**config.mk**
```make
export PLATFORM = ihp-sg13g2
export DESIGN_NAME = vga_timing_gen
export DESIGN_NICKNAME = d
export VERILOG_FILES = /design/src/rtl/vga_timing_gen.sv
export SDC_FILE = /design/constraint.sdc
export NUM_CORES = 1
export LEC_CHECK = 0
export BUFFER_PORTS_ARGS = -buffer_cell sg13g2_buf_4
export CORE_ASPECT_RATIO = 0.9
export CORE_MARGIN = 18
export CORE_UTILIZATION = 55
export CTS_CLUSTER_SIZE = 6
export DETAILED_ROUTE_END_ITERATION = 10
export PLACE_DENSITY_LB_ADDON = 0.25
export SYNTH_ARGS = -nofsm -noshare
export SYNTH_HDL_FRONTEND = slang
export SYNTH_SLANG_ARGS = --single-unit
```
**constraint.sdc**
```tcl
create_clock -name clk -period 3.7 [get_ports clk]
set_input_delay 0.74 -clock clk [delete_from_list [all_inputs] [get_ports clk]]
set_output_delay 0.74 -clock clk [all_outputs]
set_load 0.005 [all_outputs]
```
**src/rtl/vga_timing_gen.sv**
```systemverilog
// Raster timing generator: sync, data-enable and pixel position decoded from free-running h/v counters,
// plus a fetch request running READ_DELAY clocks ahead of de_o so pixel memory data lines up with it.
module vga_timing_gen #(
    parameter int   H_SYNC     = 96,
    parameter int   H_BP       = 48,
    parameter int   H_DISP     = 640,
    parameter int   H_FP       = 16,
    parameter int   V_SYNC     = 2,
    parameter int   V_BP       = 33,
    parameter int   V_DISP     = 480,
    parameter int   V_FP       = 10,
    parameter int   READ_DELAY = 2,
    parameter logic SYNC_POL   = 1'b0,
    parameter int   FCNT_W     = 16
) (
    input  logic                       clk,
    input  logic                       rst,
    input  logic                       en_i,
    output logic                       h_sync_o,
    output logic                       v_sync_o,
    output logic                       de_o,
    output logic [$clog2(H_DISP)-1:0]  pos_x_o,
    output logic [$clog2(V_DISP)-1:0]  pos_y_o,
    output logic                       req_o,
    output logic [$clog2(H_DISP)-1:0]  req_x_o,
    output logic [$clog2(V_DISP)-1:0]  req_y_o,
    output logic                       line_start_o,
    output logic                       frame_start_o,
    output logic [FCNT_W-1:0]          frame_cnt_o
);

    localparam int H_START = H_SYNC + H_BP;
    localparam int H_END   = H_START + H_DISP;
    localparam int H_TOTAL = H_END + H_FP;
    localparam int V_START = V_SYNC + V_BP;
    localparam int V_END   = V_START + V_DISP;
    localparam int V_TOTAL = V_END + V_FP;
    localparam int HW      = $clog2(H_TOTAL);
    localparam int VW      = $clog2(V_TOTAL);
    localparam int XW      = $clog2(H_DISP);
    localparam int YW      = $clog2(V_DISP);

    // One spare bit so h_cnt + READ_DELAY and the end-of-region bounds never wrap.
    typedef logic [HW:0]   hx_t;
    typedef logic [VW:0]   vx_t;
    typedef logic [XW-1:0] x_t;
    typedef logic [YW-1:0] y_t;

    localparam hx_t H_SYNC_E  = hx_t'(H_SYNC);
    localparam hx_t H_START_E = hx_t'(H_START);
    localparam hx_t H_END_E   = hx_t'(H_END);
    localparam hx_t H_LAST_E  = hx_t'(H_TOTAL - 1);
    localparam hx_t RD_E      = hx_t'(READ_DELAY);
    localparam vx_t V_SYNC_E  = vx_t'(V_SYNC);
    localparam vx_t V_START_E = vx_t'(V_START);
    localparam vx_t V_END_E   = vx_t'(V_END);
    localparam vx_t V_LAST_E  = vx_t'(V_TOTAL - 1);

    generate
        if (READ_DELAY < 0 || READ_DELAY > H_START) begin : g_bad_read_delay
            $error("READ_DELAY must lie in 0..H_SYNC+H_BP");
        end
    endgenerate

    logic [HW-1:0] h_cnt;
    logic [VW-1:0] v_cnt;
    hx_t           h_ext;
    hx_t           h_req;
    vx_t           v_ext;
    logic          h_last;
    logic          v_last;
    logic          v_act;

    assign h_ext  = {1'b0, h_cnt};
    assign v_ext  = {1'b0, v_cnt};
    assign h_req  = h_ext + RD_E;
    assign h_last = (h_ext == H_LAST_E);
    assign v_last = (v_ext == V_LAST_E);
    assign v_act  = (v_ext >= V_START_E) && (v_ext < V_END_E);

    always_ff @(posedge clk or posedge rst) begin
        if (rst) begin
            h_cnt       <= '0;
            v_cnt       <= '0;
            frame_cnt_o <= '0;
        end else if (!en_i) begin
            h_cnt <= '0;
            v_cnt <= '0;
        end else begin
            h_cnt <= h_last ? '0 : h_cnt + 1'b1;
            if (h_last) begin
                v_cnt <= v_last ? '0 : v_cnt + 1'b1;
                if (v_last) begin
                    frame_cnt_o <= frame_cnt_o + 1'b1;
                end
            end
        end
    end

    assign h_sync_o = (h_ext < H_SYNC_E) ? SYNC_POL : ~SYNC_POL;
    assign v_sync_o = (v_ext < V_SYNC_E) ? SYNC_POL : ~SYNC_POL;

    assign de_o    = v_act && (h_ext >= H_START_E) && (h_ext < H_END_E);
    assign pos_x_o = de_o ? x_t'(h_ext - H_START_E) : '0;
    assign pos_y_o = de_o ? y_t'(v_ext - V_START_E) : '0;

    // Same window as de_o, evaluated on the look-ahead column; it closes READ_DELAY early so it never crosses a line.
    assign req_o   = v_act && (h_req >= H_START_E) && (h_req < H_END_E);
    assign req_x_o = req_o ? x_t'(h_req - H_START_E) : '0;
    assign req_y_o = req_o ? y_t'(v_ext - V_START_E) : '0;

    assign line_start_o  = en_i && (h_cnt == '0);
    assign frame_start_o = line_start_o && (v_cnt == '0);

endmodule

```
==> results of run 1 <==
## stage by stage
step,instances,hold slack (ps)
3_3_place_gp,353,272.7
5_1_grt,366,299.3
4_1_cts,366,293.2
2_1_floorplan,287,268.0
6_report,366,287.5
3_5_place_dp,353,278.2
## cell usage after synthesis (all sizes together)
cell    number
a21oi        8
a221oi       1
a22oi        2
and2         7
and3         5
and4         7
buf         17
dfrbpq      36
inv         18
mux2         1
nand2       17
nand3       13
nand3b       2
nand4       12
nor2        50
nor2b        8
nor3        17
nor4         4
o21ai       13
or2          3
or3          2
or4          2
xnor2       31
xor2        11
## area by class of cell
cell class              instances  area (µm²)  share of cell area [%]
flip-flops and latches         36        1764                   33.33
repair buffers                 83        1052                   19.89
clock inverters                 4       21.77                  0.4115
multi-input cells             216        2224                   42.04
clock buffers                   9       130.6                   2.469
inverters                      18       97.98                   1.852
## sequential cells by signal, summed over array words and instances, names as in the netlist
signal and flops:
h_cnt 10, v_cnt 10, frame_cnt_o 16
## layout by cell type, fill, tap and decap left out
| cell | Yosys | final |
|---|---|---|
| sg13g2_dfrbpq_1 | 36 | 36 |
| sg13g2_a21oi_1 | 8 | 8 |
| sg13g2_nand3b_1 | 2 | 2 |
| sg13g2_nor2_1 | 50 | 50 |
| sg13g2_xnor2_1 | 31 | 31 |
| sg13g2_nor3_2 | 1 | 1 |
| sg13g2_nand2_1 | 17 | 17 |
| sg13g2_and3_1 | 5 | 5 |
| sg13g2_or2_1 | 3 | 3 |
| sg13g2_and4_1 | 7 | 7 |
| sg13g2_nor2b_1 | 8 | 8 |
| sg13g2_nand3_1 | 13 | 13 |
| sg13g2_xor2_1 | 11 | 11 |
| sg13g2_buf_1 | 4 | 21 |
| sg13g2_mux2_1 | 1 | 1 |
| sg13g2_or3_1 | 2 | 2 |
| sg13g2_nor4_2 | 2 | 2 |
| sg13g2_nor4_1 | 2 | 2 |
| sg13g2_buf_4 | 3 | 71 |
| sg13g2_or4_1 | 2 | 2 |
| sg13g2_a221oi_1 | 1 | 1 |
| sg13g2_inv_1 | 18 | 22 |
| sg13g2_and2_1 | 7 | 7 |
| sg13g2_nor3_1 | 16 | 16 |
| sg13g2_nand4_1 | 12 | 12 |
| sg13g2_o21ai_1 | 13 | 13 |
| sg13g2_a22oi_1 | 2 | 2 |
## worst min-delay path by stage
stage                                  end  slack, ps  cells past startpoint
2_1_floorplan  frame_cnt_o[15]$_DFFE_PP0P_        270                      1
3_3_place_gp   frame_cnt_o[15]$_DFFE_PP0P_        270                      1
3_5_place_dp   frame_cnt_o[15]$_DFFE_PP0P_        280                      1
4_1_cts        frame_cnt_o[15]$_DFFE_PP0P_        290                      1
5_1_grt        frame_cnt_o[15]$_DFFE_PP0P_        300                      1
6_report       frame_cnt_o[15]$_DFFE_PP0P_        290                      1
## per-layer routing
| metal | part of all wire (%) | vias up | routed length, µm | global-route usage (%) |
|---|---|---|---|---|
| Metal1 | - | 1148 | - | - |
| Metal2 | 54 | 1001 | 4711 | 20.62 |
| Metal3 | 42 | 53 | 3677 | 12.90 |
| Metal4 | 3.8 | 0 | 335 | 0.5170 |
| Metal5 | 0 | - | 0 | 0 |
## where the power goes
group	internal (mW)	switching, mW
Combinational	0.00872	0.0140
Sequential	0.525	0.00343
Clock	0.0923	0.0936
## cell families (layout without fill, tap and decap cells)
family / Yosys count / in the layout / share of synthesized area, %
and+or+nand+nor: 149 / 149 / 31.91
xor gates and xnor gates: 42 / 42 / 14.20
DFF: 36 / 36 / 41.08
buffers and inverters: 35 / 114 / 7.101
AOI/OAI and AO/OA: 24 / 24 / 5.282
muxes: 1 / 1 / 0.4227
==> flow_results.org, run 1 <==
** Outcome
- Run status :: finished, final reports clean

** Timing
- Worst Skew :: 7.348 ps
- Setup TNS after final layout :: 0 ps
- Setup repair after global routing left no endpoint under its margin.
- Setup violations remaining at the end of the flow were counted as 0.
- Number of max-fanout violations in the final report :: 0
- Final Cycle Share :: 69.69%
- Slew @ Worst Pin :: 383.0 ps
- Final Critical Period :: 2579 ps
- Once routing completed, OpenROAD measured the worst setup slack at 1121 ps.
- The final number of max-transition violations is 0.
- Slew margin rel. :: 84.72%
- Max Freq :: 387.8 MHz
- The final number of hold-violating endpoints was 0.

** Global routing
- The first global-routing pass estimated 14370 µm of wire.
- Entering global routing, the biggest net connects 9 pins.
- Global-route usage over all layers :: 8.282%
- For this run the aggregate overflow at the end of global routing stands at 0.
- The number of antenna violations at the first check in global routing is 0.
- The number of global-route vias before repair was 2276.

** Logic synthesis
- Each instance of the synthesized netlist takes up on average 14.96 µm².
- Counting flops and latches in the post-synthesis netlist gives 36.
- The netlist uses 29 different library cells.
- The share of synthesized area in the top cell type comes to 41.08%.
- Post-synthesis instance area :: 0.004293 mm²
- For this run, the register share of the synthesized area comes to 41.08%.
- The number of nets in the synthesized netlist is 290.
- For this run, the number of Yosys warnings is 1.
- Synthesis produced 287 cells.
- The largest total area in the synthesized netlist belongs to sg13g2_dfrbpq_1.
- After synthesis, the cell types taking the most area are sg13g2_dfrbpq_1, sg13g2_xnor2_1, sg13g2_nor2_1.

** Critical path
- The signal on the critical path passes through nor3_1, nand3_1, a22oi_1, o21ai_1, buf_1, buf_1, nor2_1, buf_4.
- Following the worst setup path forward leads to its endpoint at req_y_o[8].
- In this run the worst setup path begins at h_cnt[6]$_DFF_PP0_.
- Data arrives at the worst endpoint at 1840 ps.
- WP depth :: 8
- Required time at the endpoint of the critical path :: 2960 ps
- The worst register-to-register path ends at frame_cnt_o[13]$_DFFE_PP0P_.
- Most used cell, CP :: sg13g2_buf_1
- Depth of the most critical reg-to-reg path :: 7
- Type of the worst setup path :: register to output port
- For this run, the slowest stage of the critical path takes 280 ps.
- RR Startpoint :: v_cnt[2]$_DFFE_PP0P_
- The slowest stage of the critical path belongs to the cell sg13g2_nor3_1.
- In this run the worst path has a maximum fanout of 8.
- Critical Path End Type :: output port
- Critical path startpoint category :: register
- The worst register-to-register path has a setup slack of 2070 ps.
- Together, buffers and inverters on the worst path number 3.
- Crit path max-delay family :: simple AND/OR/NAND/NOR gates

** Routing
- Using the TritonRoute via totals, the vias-per-cell ratio works out to 6.016.
- DRC violations left :: 0
- Dividing the detail-routed wire length by the instance count gives 23.84 µm.
- Iteration-0 DRC count of the detailed router :: 136
- Detailed Routing Iterations Pass 1 :: 4
- After detailed routing, the total wire length is 8724 µm.
- For this block, the via count after detailed routing is 2202.
- In this run the remaining antenna-violating nets after routing total 0.

** Placed design
- Placed Area :: 0.005138 mm²
- Worst-case setup slack after placement :: 1397 ps
- At the end of routability-driven placement, the weighted congestion stood at 0.4743.
- The HPWL after detailed placement is 6999 µm.
- Count of buffers from port buffering :: 62

** Layout
- At the end of the flow the core is filled with cells to 71.95%.
- Relative to the synthesized area, the layout overhead comes to 23.25%.
- Finished Cell Area :: 0.005291 mm²
- In the final layout, the share of cells above drive strength 1 is 20.22%.
- Number of filler cells placed in the layout :: 356
- For this run, the post-layout net count is 367.
- Antenna diodes :: 0

** Die
- Tap Cells :: 0
- Height of the die :: 119.8 µm
- In this run the horizontal extent of the chip is 129.1 µm.
- The floorplan has 21 rows.
- 63 I/O pins were placed.
- The total area inside the core boundary comes to 0.007354 mm².
- The die covers 0.01547 mm².
- The initial utilization of the core area, before any placement, comes to 58.38%.

** Clock network
- Longest Clk Path Bufs :: 2
- Number of setup buffers added after CTS :: 0
- Number of levels the H-tree was split into :: 3
- CTS Buf Count :: 9
- CTS Hold Buffers Added :: 0
- Clock tree synthesis found a total of 36 sinks.
- The tree is rooted in a sg13g2_buf_4.
- Post-CTS resize count :: 0
- CTS tree :: built
- Clock latency on the worst-skew pair, taken at its later pin, is 230 ps.
- Clock-pin slew was measured on the worst setup and hold paths at 40 ps.

** Pwr
- Overall power of the completed layout :: 0.7372 mW
- Across the VDD grid, the largest voltage drop is 2376 µV.
- In this run the static leakage power is 163.4 nW.
- Power density relative to cell area :: 139.3 mW/mm²

** Flow run
- Number of maximum-capacitance violations :: 0

** Worst hold path
- The tightest min-delay check is of the register to register type.
- In this run the most critical hold path is launched from frame_cnt_o[15]$_DFFE_PP0P_.
Note: power is estimated with default switching activity, not from simulation.
==> run 2: changes to the inputs <==
--- a/config.mk
+++ b/config.mk
@@ -5,10 +5,11 @@
 export SDC_FILE = /design/constraint.sdc
 export NUM_CORES = 1
 export LEC_CHECK = 0
+export ABC_AREA = 1
 export BUFFER_PORTS_ARGS = -buffer_cell sg13g2_buf_4
 export CORE_ASPECT_RATIO = 0.9
 export CORE_MARGIN = 18
-export CORE_UTILIZATION = 55
+export CORE_UTILIZATION = 50
 export CTS_CLUSTER_SIZE = 6
 export DETAILED_ROUTE_END_ITERATION = 10
 export PLACE_DENSITY_LB_ADDON = 0.25
==> constraint.sdc (replaced) <==
create_clock -name clk -period 2.1 [get_ports clk]
set_input_delay 0.42 -clock clk [delete_from_list [all_inputs] [get_ports clk]]
set_output_delay 0.42 -clock clk [all_outputs]
set_load 0.005 [all_outputs]
==> flow_results.org, run 2 <==
** Clock network
- In this run the clock root is driven by a sg13g2_buf_4.
- Number of levels the H-tree was split into :: 3
- CTS Buf Count :: 9
- After clock tree synthesis, the clock-pin slew on the worst setup and hold paths is 40 ps.
- CTS tree :: built
- Longest Clk Path Bufs :: 2
- Number of clock sinks :: 36
- The clock reaches the later pin of the worst-skew pair after 220 ps.

** Global routing
- Most Crowded Layer GR :: Metal2
- Global routing used 18.21% of the available Metal2 tracks.
- For this run, global-route usage on Metal3 was measured as 11.11%.
- Wire length of the first global-routing pass :: 13820 µm
- The number of antenna violations at the first check in global routing is 0.
- Global routing used 0% of the available Metal4 tracks.
- Across every metal layer, demand over resource in global routing totals 7.131%.
- The number of global-route vias before repair is 2304.
- Entering global routing, the biggest net connects 9 pins.
- Leftover overflow at the end of global routing :: 0

** Flow run
- Number of maximum-capacitance violations :: 0

** Layout
- Number of nets at the end of the flow :: 438
- With fillers left out, the area of the finished cells amounts to 0.005763 mm².
- Registers with the highest flip-flop counts :: frame_cnt_o (16), h_cnt (10), v_cnt (10)
- 0 antenna diodes ended up in the layout.
- Register containing the most flip-flops in the final layout :: frame_cnt_o
- The register with the most flip-flops in the layout has 16 of them.
- Leaving out fill and tap cells, the most frequent cells in the layout are sg13g2_buf_4, sg13g2_inv_1, sg13g2_nor2_1, sg13g2_buf_1, sg13g2_nand2_1.
- Total area of sequential cells :: 0.001774 mm²
- Area growth, synth to finish :: 34.01%
- Number of filler cells placed in the layout :: 436
- In the final layout, the share of cells above drive strength 1 is 25.86%.
- Most common library cell in the layout ignoring fill and taps :: sg13g2_buf_4
- In the final layout, the multi-input gates occupy 0.002264 mm².

** Logic synthesis
- Averaged over all synthesized cells, the footprint is 13.48 µm².
- Top FF cell, synth :: sg13g2_dfrbpq_1
- Sequential share of the synthesized area :: 41.01%
- The most common cell in the synthesized netlist is sg13g2_nor2_1.
- After synthesis, the cell types taking the most area are sg13g2_dfrbpq_1, sg13g2_xnor2_1, sg13g2_nor2_1.
- Flop and latch count out of synthesis :: 36
- Post-synth net total :: 322
- Share of the synthesized netlist area taken by xor and xnor gates :: 10.46%
- Fraction of synthesized area in multiplexers :: 0%
- Post-synthesis instance area :: 0.004300 mm²
- For this run, the number of Yosys warnings is 1.
- The top cell type by area accounts for 41.01% of the synthesized area.
- Post-synthesis simple-gate area fraction :: 36.12%
- The synthesized design spends more area on one cell type than any other, namely sg13g2_dfrbpq_1.
- The synthesized netlist contains 26 unique library cells.
- The synthesized netlist devotes 4.472% of its cell area to compound gates.
- Leading cell types by count after synthesis :: sg13g2_nor2_1, sg13g2_inv_1, sg13g2_nand2_1
- Number of instances in the synthesized netlist :: 319
- After synthesis, the largest family of logic cells by area is simple AND/OR/NAND/NOR gates.

** Routing
- After detailed routing, the average wire length per cell comes to 21.14 µm.
- After the first detailed-routing iteration, the DRC count stood at 126.
- In the routed design, unresolved DRC markers number 0.
- DRT Wirelength :: 9240 µm
- Residual antenna-violating net count after detailed routing :: 0
- The first detailed-routing pass ran for 4 iterations.
- Mean number of vias per cell :: 5.490
- Total via count in the routed design :: 2399

** Die
- Initial Utilization :: 50.76%
- Core ar. :: 0.008471 mm²
- Chip Width :: 133.8 µm
- The die covers 0.01658 mm².
- Number of rows created at floorplan :: 23
- Height of the die :: 124.0 µm
- Tap Cells :: 0
- Top-level I/O count :: 63

** Timing
- Setup-failing EPs final :: 0
- The final number of max-transition violations came to 0.
- Hold violation count in the final report :: 0
- Derived from the worst setup path, the maximum achievable clock frequency is 501.5 MHz.
- Final Cycle Share :: 94.96%
- Final Critical Period :: 1994 ps
- Worst Skew :: 6.957 ps
- In the post-route analysis, the smallest setup slack over all paths is 105.9 ps.
- Number of max-fanout violations in the final report :: 0
- For the pin with the worst max-slew slack, the measured transition is 231.7 ps.
- In this run the tightest slew margin relative to its limit is 90.76%.

** Pwr
- VDD sags by at most 8862 µV.
- For this design the ratio of total power to cell area is 233.5 mW/mm².
- Standby leakage power :: 206.7 nW

** Critical path
- Critical path startpoint category :: register
- For the worst setup path, the data arrival time is 1570 ps.
- Data on the critical path is required at its endpoint by 1680 ps.
- Cell type of the slowest stage on the worst timing path :: sg13g2_dfrbpq_2
- The worst setup path is captured at an output port.
- Type of the worst setup path :: register to output port
- Cells along the critical path :: nand3_1, nor2_2, nand2_2, nor2_2, nand2_2, buf_1, nand2_1, nand2_2, nor2_2, buf_4, nor3_1, buf_4
- Setup slack on the worst reg-to-reg path comes out at 160 ps.
- Peak per-stage delay on the critical path :: 200 ps
- The critical path contains buffers and inverters numbering 3 combined.
- Of all nets on the critical path, the largest fanout is 8.
- Crit path max-delay family :: simple AND/OR/NAND/NOR gates

** Placed design
- Worst-case setup slack after placement :: 170.7 ps
- Detail Placement HPWL :: 6926 µm
- During placement, the flow inserted port buffers numbering 62.
- GPL Wtd Cong :: 0.4751
- Placed Area :: 0.005216 mm²

** Outcome
- The run finished with clean final reports.

** Worst hold path
- The worst hold path belongs to the class register to register.
## run 2: cell count changes after synthesis, sizes merged, moves of 7 or more
cell and change:
nand2 +29, nand4 -10, inv +27, nor3 +20, and4 -7, nand3 +10, buf -10, xor2 -7
## run 2: metrics by stage
| step | setup TNS (ps) | hold slack, ps | util, % | std cells | total power, mW |
|---|---|---|---|---|---|
| after floorplan | 0 | 277.9 | - | 319 | 0.9859 |
| after global placement | 0 | 287.2 | 61.58 | 389 | 1.007 |
| after detailed placement | 0 | 295.8 | 61.58 | 389 | 1.008 |
| after CTS | 0 | 308.2 | 63.70 | 405 | 1.335 |
| after global routing | -633.6 | 322.5 | 68.02 | 437 | 1.391 |
| final | 0 | 301.9 | 68.02 | 437 | 1.345 |
## run 2: kinds of logic after synthesis
group / Yosys count
xor gates and xnor gates: 31
and+or+nand+nor: 180
AOI/OAI and AO/OA: 20
buffers and inverters: 52
DFF: 36
## run 2: metal layers
layer   vias up  wire length [µm]  share of wire, %
Metal2     1071              4988                54
Metal4        0               306               3.3
Metal1     1278                 -                 -
Metal3       50              3945                43
Metal5        -                 0                 0
## run 2: path summary, 6_finish.rpt
check | startpoint | end | depth (start not counted)
setup / recovery | h_cnt[3]$_DFF_PP0_ | req_y_o[4] | 12
hold / removal | frame_cnt_o[11]$_DFFE_PP0P_ | frame_cnt_o[11]$_DFFE_PP0P_ | 1
setup reg to reg | h_cnt[3]$_DFF_PP0_ | h_cnt[9]$_DFF_PP0_ | 21
hold reg to reg | frame_cnt_o[11]$_DFFE_PP0P_ | frame_cnt_o[11]$_DFFE_PP0P_ | 1
max in group asynchronous | rst | frame_cnt_o[2]$_DFFE_PP0P_ | 4
min in group asynchronous | rst | frame_cnt_o[14]$_DFFE_PP0P_ | 2
## run 2: area by class of cell
| type | count | share of cell area (%) |
|---|---|---|
| multi-input cells | 231 | 39.29 |
| clock buffers | 9 | 2.267 |
| flip-flops and latches | 36 | 30.79 |
| inverters | 45 | 4.282 |
| repair buffers | 112 | 22.98 |
| clock inverters | 4 | 0.3778 |
## run 2: what timing repair did
| action | CTS | global route |
|---|---|---|
| setup endpoints to repair | 30 | 38 |
| hold buffers | 0 | 0 |
| setup buffers | 3 | 32 |
| hold endpoints to repair | 0 | 0 |
| pin swaps | 2 | 9 |
| gates resized for setup | 3 | 27 |
## run 2: where the power goes
part | internal [mW] | total, mW | switching (mW)
Combinational | 0.0317 | 0.0802 | 0.0484
Sequential | 0.930 | 0.936 | 0.00635
Clock | 0.163 | 0.329 | 0.166
Total | 1.12 | 1.35 | 0.221
==> run 3: changes to the inputs <==
--- a/config.mk
+++ b/config.mk
@@ -9,7 +9,7 @@
 export BUFFER_PORTS_ARGS = -buffer_cell sg13g2_buf_4
 export CORE_ASPECT_RATIO = 0.9
 export CORE_MARGIN = 18
-export CORE_UTILIZATION = 50
+export CORE_UTILIZATION = 55
 export CTS_CLUSTER_SIZE = 6
 export DETAILED_ROUTE_END_ITERATION = 10
 export PLACE_DENSITY_LB_ADDON = 0.25
==> constraint.sdc (replaced) <==
create_clock -name clk -period 2.4 [get_ports clk]
set_input_delay 0.6 -clock clk [delete_from_list [all_inputs] [get_ports clk]]
set_output_delay 0.6 -clock clk [all_outputs]
set_load 0.05 [all_outputs]
==> flow_results.org, run 3 (synthesis gave the netlist of run 2 again) <==
** Layout
- Fraction of layout cells with a size suffix above 1 :: 25.68%
- Leaving out fill and tap cells, the most frequent cell in the layout is sg13g2_buf_4.
- Finished Cell Area :: 0.005438 mm²
- Highest-count cells in the layout ignoring fill and taps :: sg13g2_buf_4, sg13g2_inv_1, sg13g2_nor2_1, sg13g2_nand2_1, sg13g2_dfrbpq_1
- After the last flow step, the layout net total stands at 406.
- Registers with the highest flip-flop counts :: frame_cnt_o (16), h_cnt (10), v_cnt (10)
- Relative to the synthesized area, the layout overhead comes to 26.46%.
- Number of filler cells placed in the layout :: 340
- Register containing the most flip-flops in the final layout :: frame_cnt_o
- 0 antenna diodes ended up in the layout.
- Max FFs per register :: 16

** Pwr
- Relative contribution of sequential cells to total power :: 70.5%
- The analysis attributes to net switching a power of 0.1917 mW.
- VDD sags by at most 1542 µV.
- Summed over all cells, the static leakage comes to 159.6 nW.
- Proportion of power drawn by the clock network :: 24.4%
- Power density relative to cell area :: 214.6 mW/mm²
- Sw Share :: 16.43%
- Cell internal power dissipation :: 0.9752 mW
- Logic gate share of total power :: 5.2%
- Overall power of the completed layout :: 1.167 mW

** Outcome
- The flow ran to the end, and the final reports show no timing, DRC or antenna violations.

** Flow run
- Number of maximum-capacitance violations :: 0

** Timing
- Worst Skew :: 7.667 ps
- Final Cycle Share :: 94.37%
- Total count of max-transition violations in the final report :: 0
- Setup total negative slack on the finished layout was measured at 0 ps.
- For the pin with the worst max-slew slack, the measured transition is 275.1 ps.
- Hold violation count in the final report :: 0
- Headroom to the max-slew limit came out at 89.03%.
- Max Freq :: 441.5 MHz
- Final Critical Period :: 2265 ps
- Hold timing on the final database bottoms out at a slack of 307.1 ps.
- Setup violations remaining at the end of the flow were counted as 0.
- The max-fanout violation count was 0.

** Worst hold path
- The worst hold path begins at frame_cnt_o[11]$_DFFE_PP0P_.
- Terminating pin of the worst hold path :: frame_cnt_o[11]$_DFFE_PP0P_
- Count of cells along the worst hold path :: 1
- Worst hold-check path type :: register to register

** Clock network
- For the worst-skew pair, the clock arrives at the later sink with an insertion delay of 220 ps.
- CTS Buf Count :: 9
- After clock tree synthesis, the clock-pin slew on the worst setup and hold paths is 40 ps.
- No sink is reached through more buffers than the 2 on the longest clock path.
- Number of clock sinks :: 36
- Number of levels the H-tree was split into :: 3
- The number of hold buffers added after CTS was 0.
- TritonCTS built the clock tree.
- Root cell of the clock tree :: sg13g2_buf_4

** Die
- The die is 119.9 µm tall.
- Initial Utilization :: 58.48%
- Core ar. :: 0.007354 mm²
- 63 I/O pins were placed.
- In this run the horizontal extent of the chip is 129.2 µm.
- The die covers 0.01549 mm².
- The flow inserted 0 tap cells.
- Number of rows created at floorplan :: 21

** Routing
- Summing over every cut layer, the via total after detailed routing is 2266.
- After detailed routing, the number of remaining DRC violations is 0.
- Mean number of vias per cell :: 5.595
- DRT Wirelength :: 8606 µm
- DR WL/cell :: 21.25 µm
- Once detail routing completed, the nets flagged for antenna violations numbered 0.
- Detailed Routing Iterations Pass 1 :: 4
- The first routing iteration left 117 violations.

** Critical path
- Maximum fanout along the worst path :: 8
- STA classifies the critical path endpoint as an output port.
- For flop-to-flop paths, the worst setup slack is 870 ps.
- The startpoint identified for the worst register-to-register timing path is h_cnt[2]$_DFF_PP0_.
- At the worst endpoint, the arrival time is 1660 ps.
- Counting cells, the worst reg-to-reg path comes to 9.
- Type of the worst setup path :: register to output port
- Critical path startpoint category :: register
- Endpoint of the worst register-to-register path :: frame_cnt_o[4]$_DFFE_PP0P_
- STA puts the critical path data required time at 1800 ps.

** Global routing
- Via count of the first global-routing pass :: 2284
- Global-route usage over all layers :: 7.968%
- The number of antenna violations at the first check in global routing came to 0.
- Leftover overflow at the end of global routing :: 0
- Entering global routing, the biggest net connects 9 pins.
- Wire length of the first global-routing pass :: 14160 µm

** Placed design
- In this run the tool buffered the top-level ports with 62 buffer cells.
- Summed over all nets, the half-perimeter wirelength after detailed placement is 6889 µm.
- Placed Area :: 0.005206 mm²
- Routability-driven placement finished with a final weighted congestion of 0.4917.
==> run 3: per-stage QoR <==
step           setup WS [ps]  util, %  instances
6_report               135.2    73.95        405
5_1_grt               -22.89    73.95        405
4_1_cts                21.55    73.06        403
3_5_place_dp           168.2    70.79        388
3_3_place_gp           175.2    70.79        388
2_1_floorplan          197.8        -        319
==> run 3: repair_timing <==
item,in CTS,in global routing
setup buffers,2,2
pin swaps,1,2
hold endpoints to repair,0,0
endpoints found under the setup margin,14,35
gates resized for setup,0,15
==> run 3: worst max-delay path by stage <==
| stage | startpoint | to | depth (start not counted) |
|---|---|---|---|
| after global routing | h_cnt[2]$_DFF_PP0_ | req_x_o[0] | 11 |
| after detailed placement | v_cnt[0]$_DFFE_PP0P_ | pos_x_o[3] | 14 |
| final | h_cnt[2]$_DFF_PP0_ | req_x_o[0] | 11 |
| after floorplan | h_cnt[1]$_DFF_PP0_ | req_x_o[6] | 10 |
| after global placement | v_cnt[0]$_DFFE_PP0P_ | pos_x_o[4] | 14 |
| after CTS | v_cnt[0]$_DFFE_PP0P_ | req_x_o[2] | 14 |
==> run 3: power by group through the flow <==
stage / combinational, mW / clock [mW] / sequential, mW
CTS: 0.0595 / 0.293 / 0.821
finish: 0.0604 / 0.284 / 0.822
global route: 0.0671 / 0.319 / 0.822
detailed placement: 0.0587 / 0 / 0.830
floorplan: 0.0410 / 0 / 0.829
global placement: 0.0580 / 0 / 0.830
==> run 3: cell type report <==
| cell class | count | area [µm²] | share of cell area (%) |
|---|---|---|---|
| multi-input combinational | 231 | 2214 | 40.71 |
| sequential | 36 | 1771 | 32.57 |
| clock inverter | 4 | 21.77 | 0.4004 |
| timing repair buffer | 80 | 1056 | 19.42 |
| inverter | 45 | 244.9 | 4.505 |
| clock buffer | 9 | 130.6 | 2.402 |
==> run 3: metal layers <==
metal,up-vias,GRT usage (%),wire length (µm)
Metal1,1219,-,-
Metal2,1008,19.62,4551
Metal3,39,12.97,3893
Metal4,0,0,161
Metal5,-,0,0
==> run 3: worst max-delay path: stages (launching register included) <==
cell and delay [ps]:
sg13g2_dfrbpq_1 240, sg13g2_nand3_1 120, sg13g2_nor2_2 110, sg13g2_nand2_2 80, sg13g2_nor2_2 80, sg13g2_nand2_2 80
sg13g2_xnor2_1 150, sg13g2_inv_1 60, sg13g2_nor2_2 70, sg13g2_buf_2 140, sg13g2_nor3_1 140, sg13g2_buf_4 160
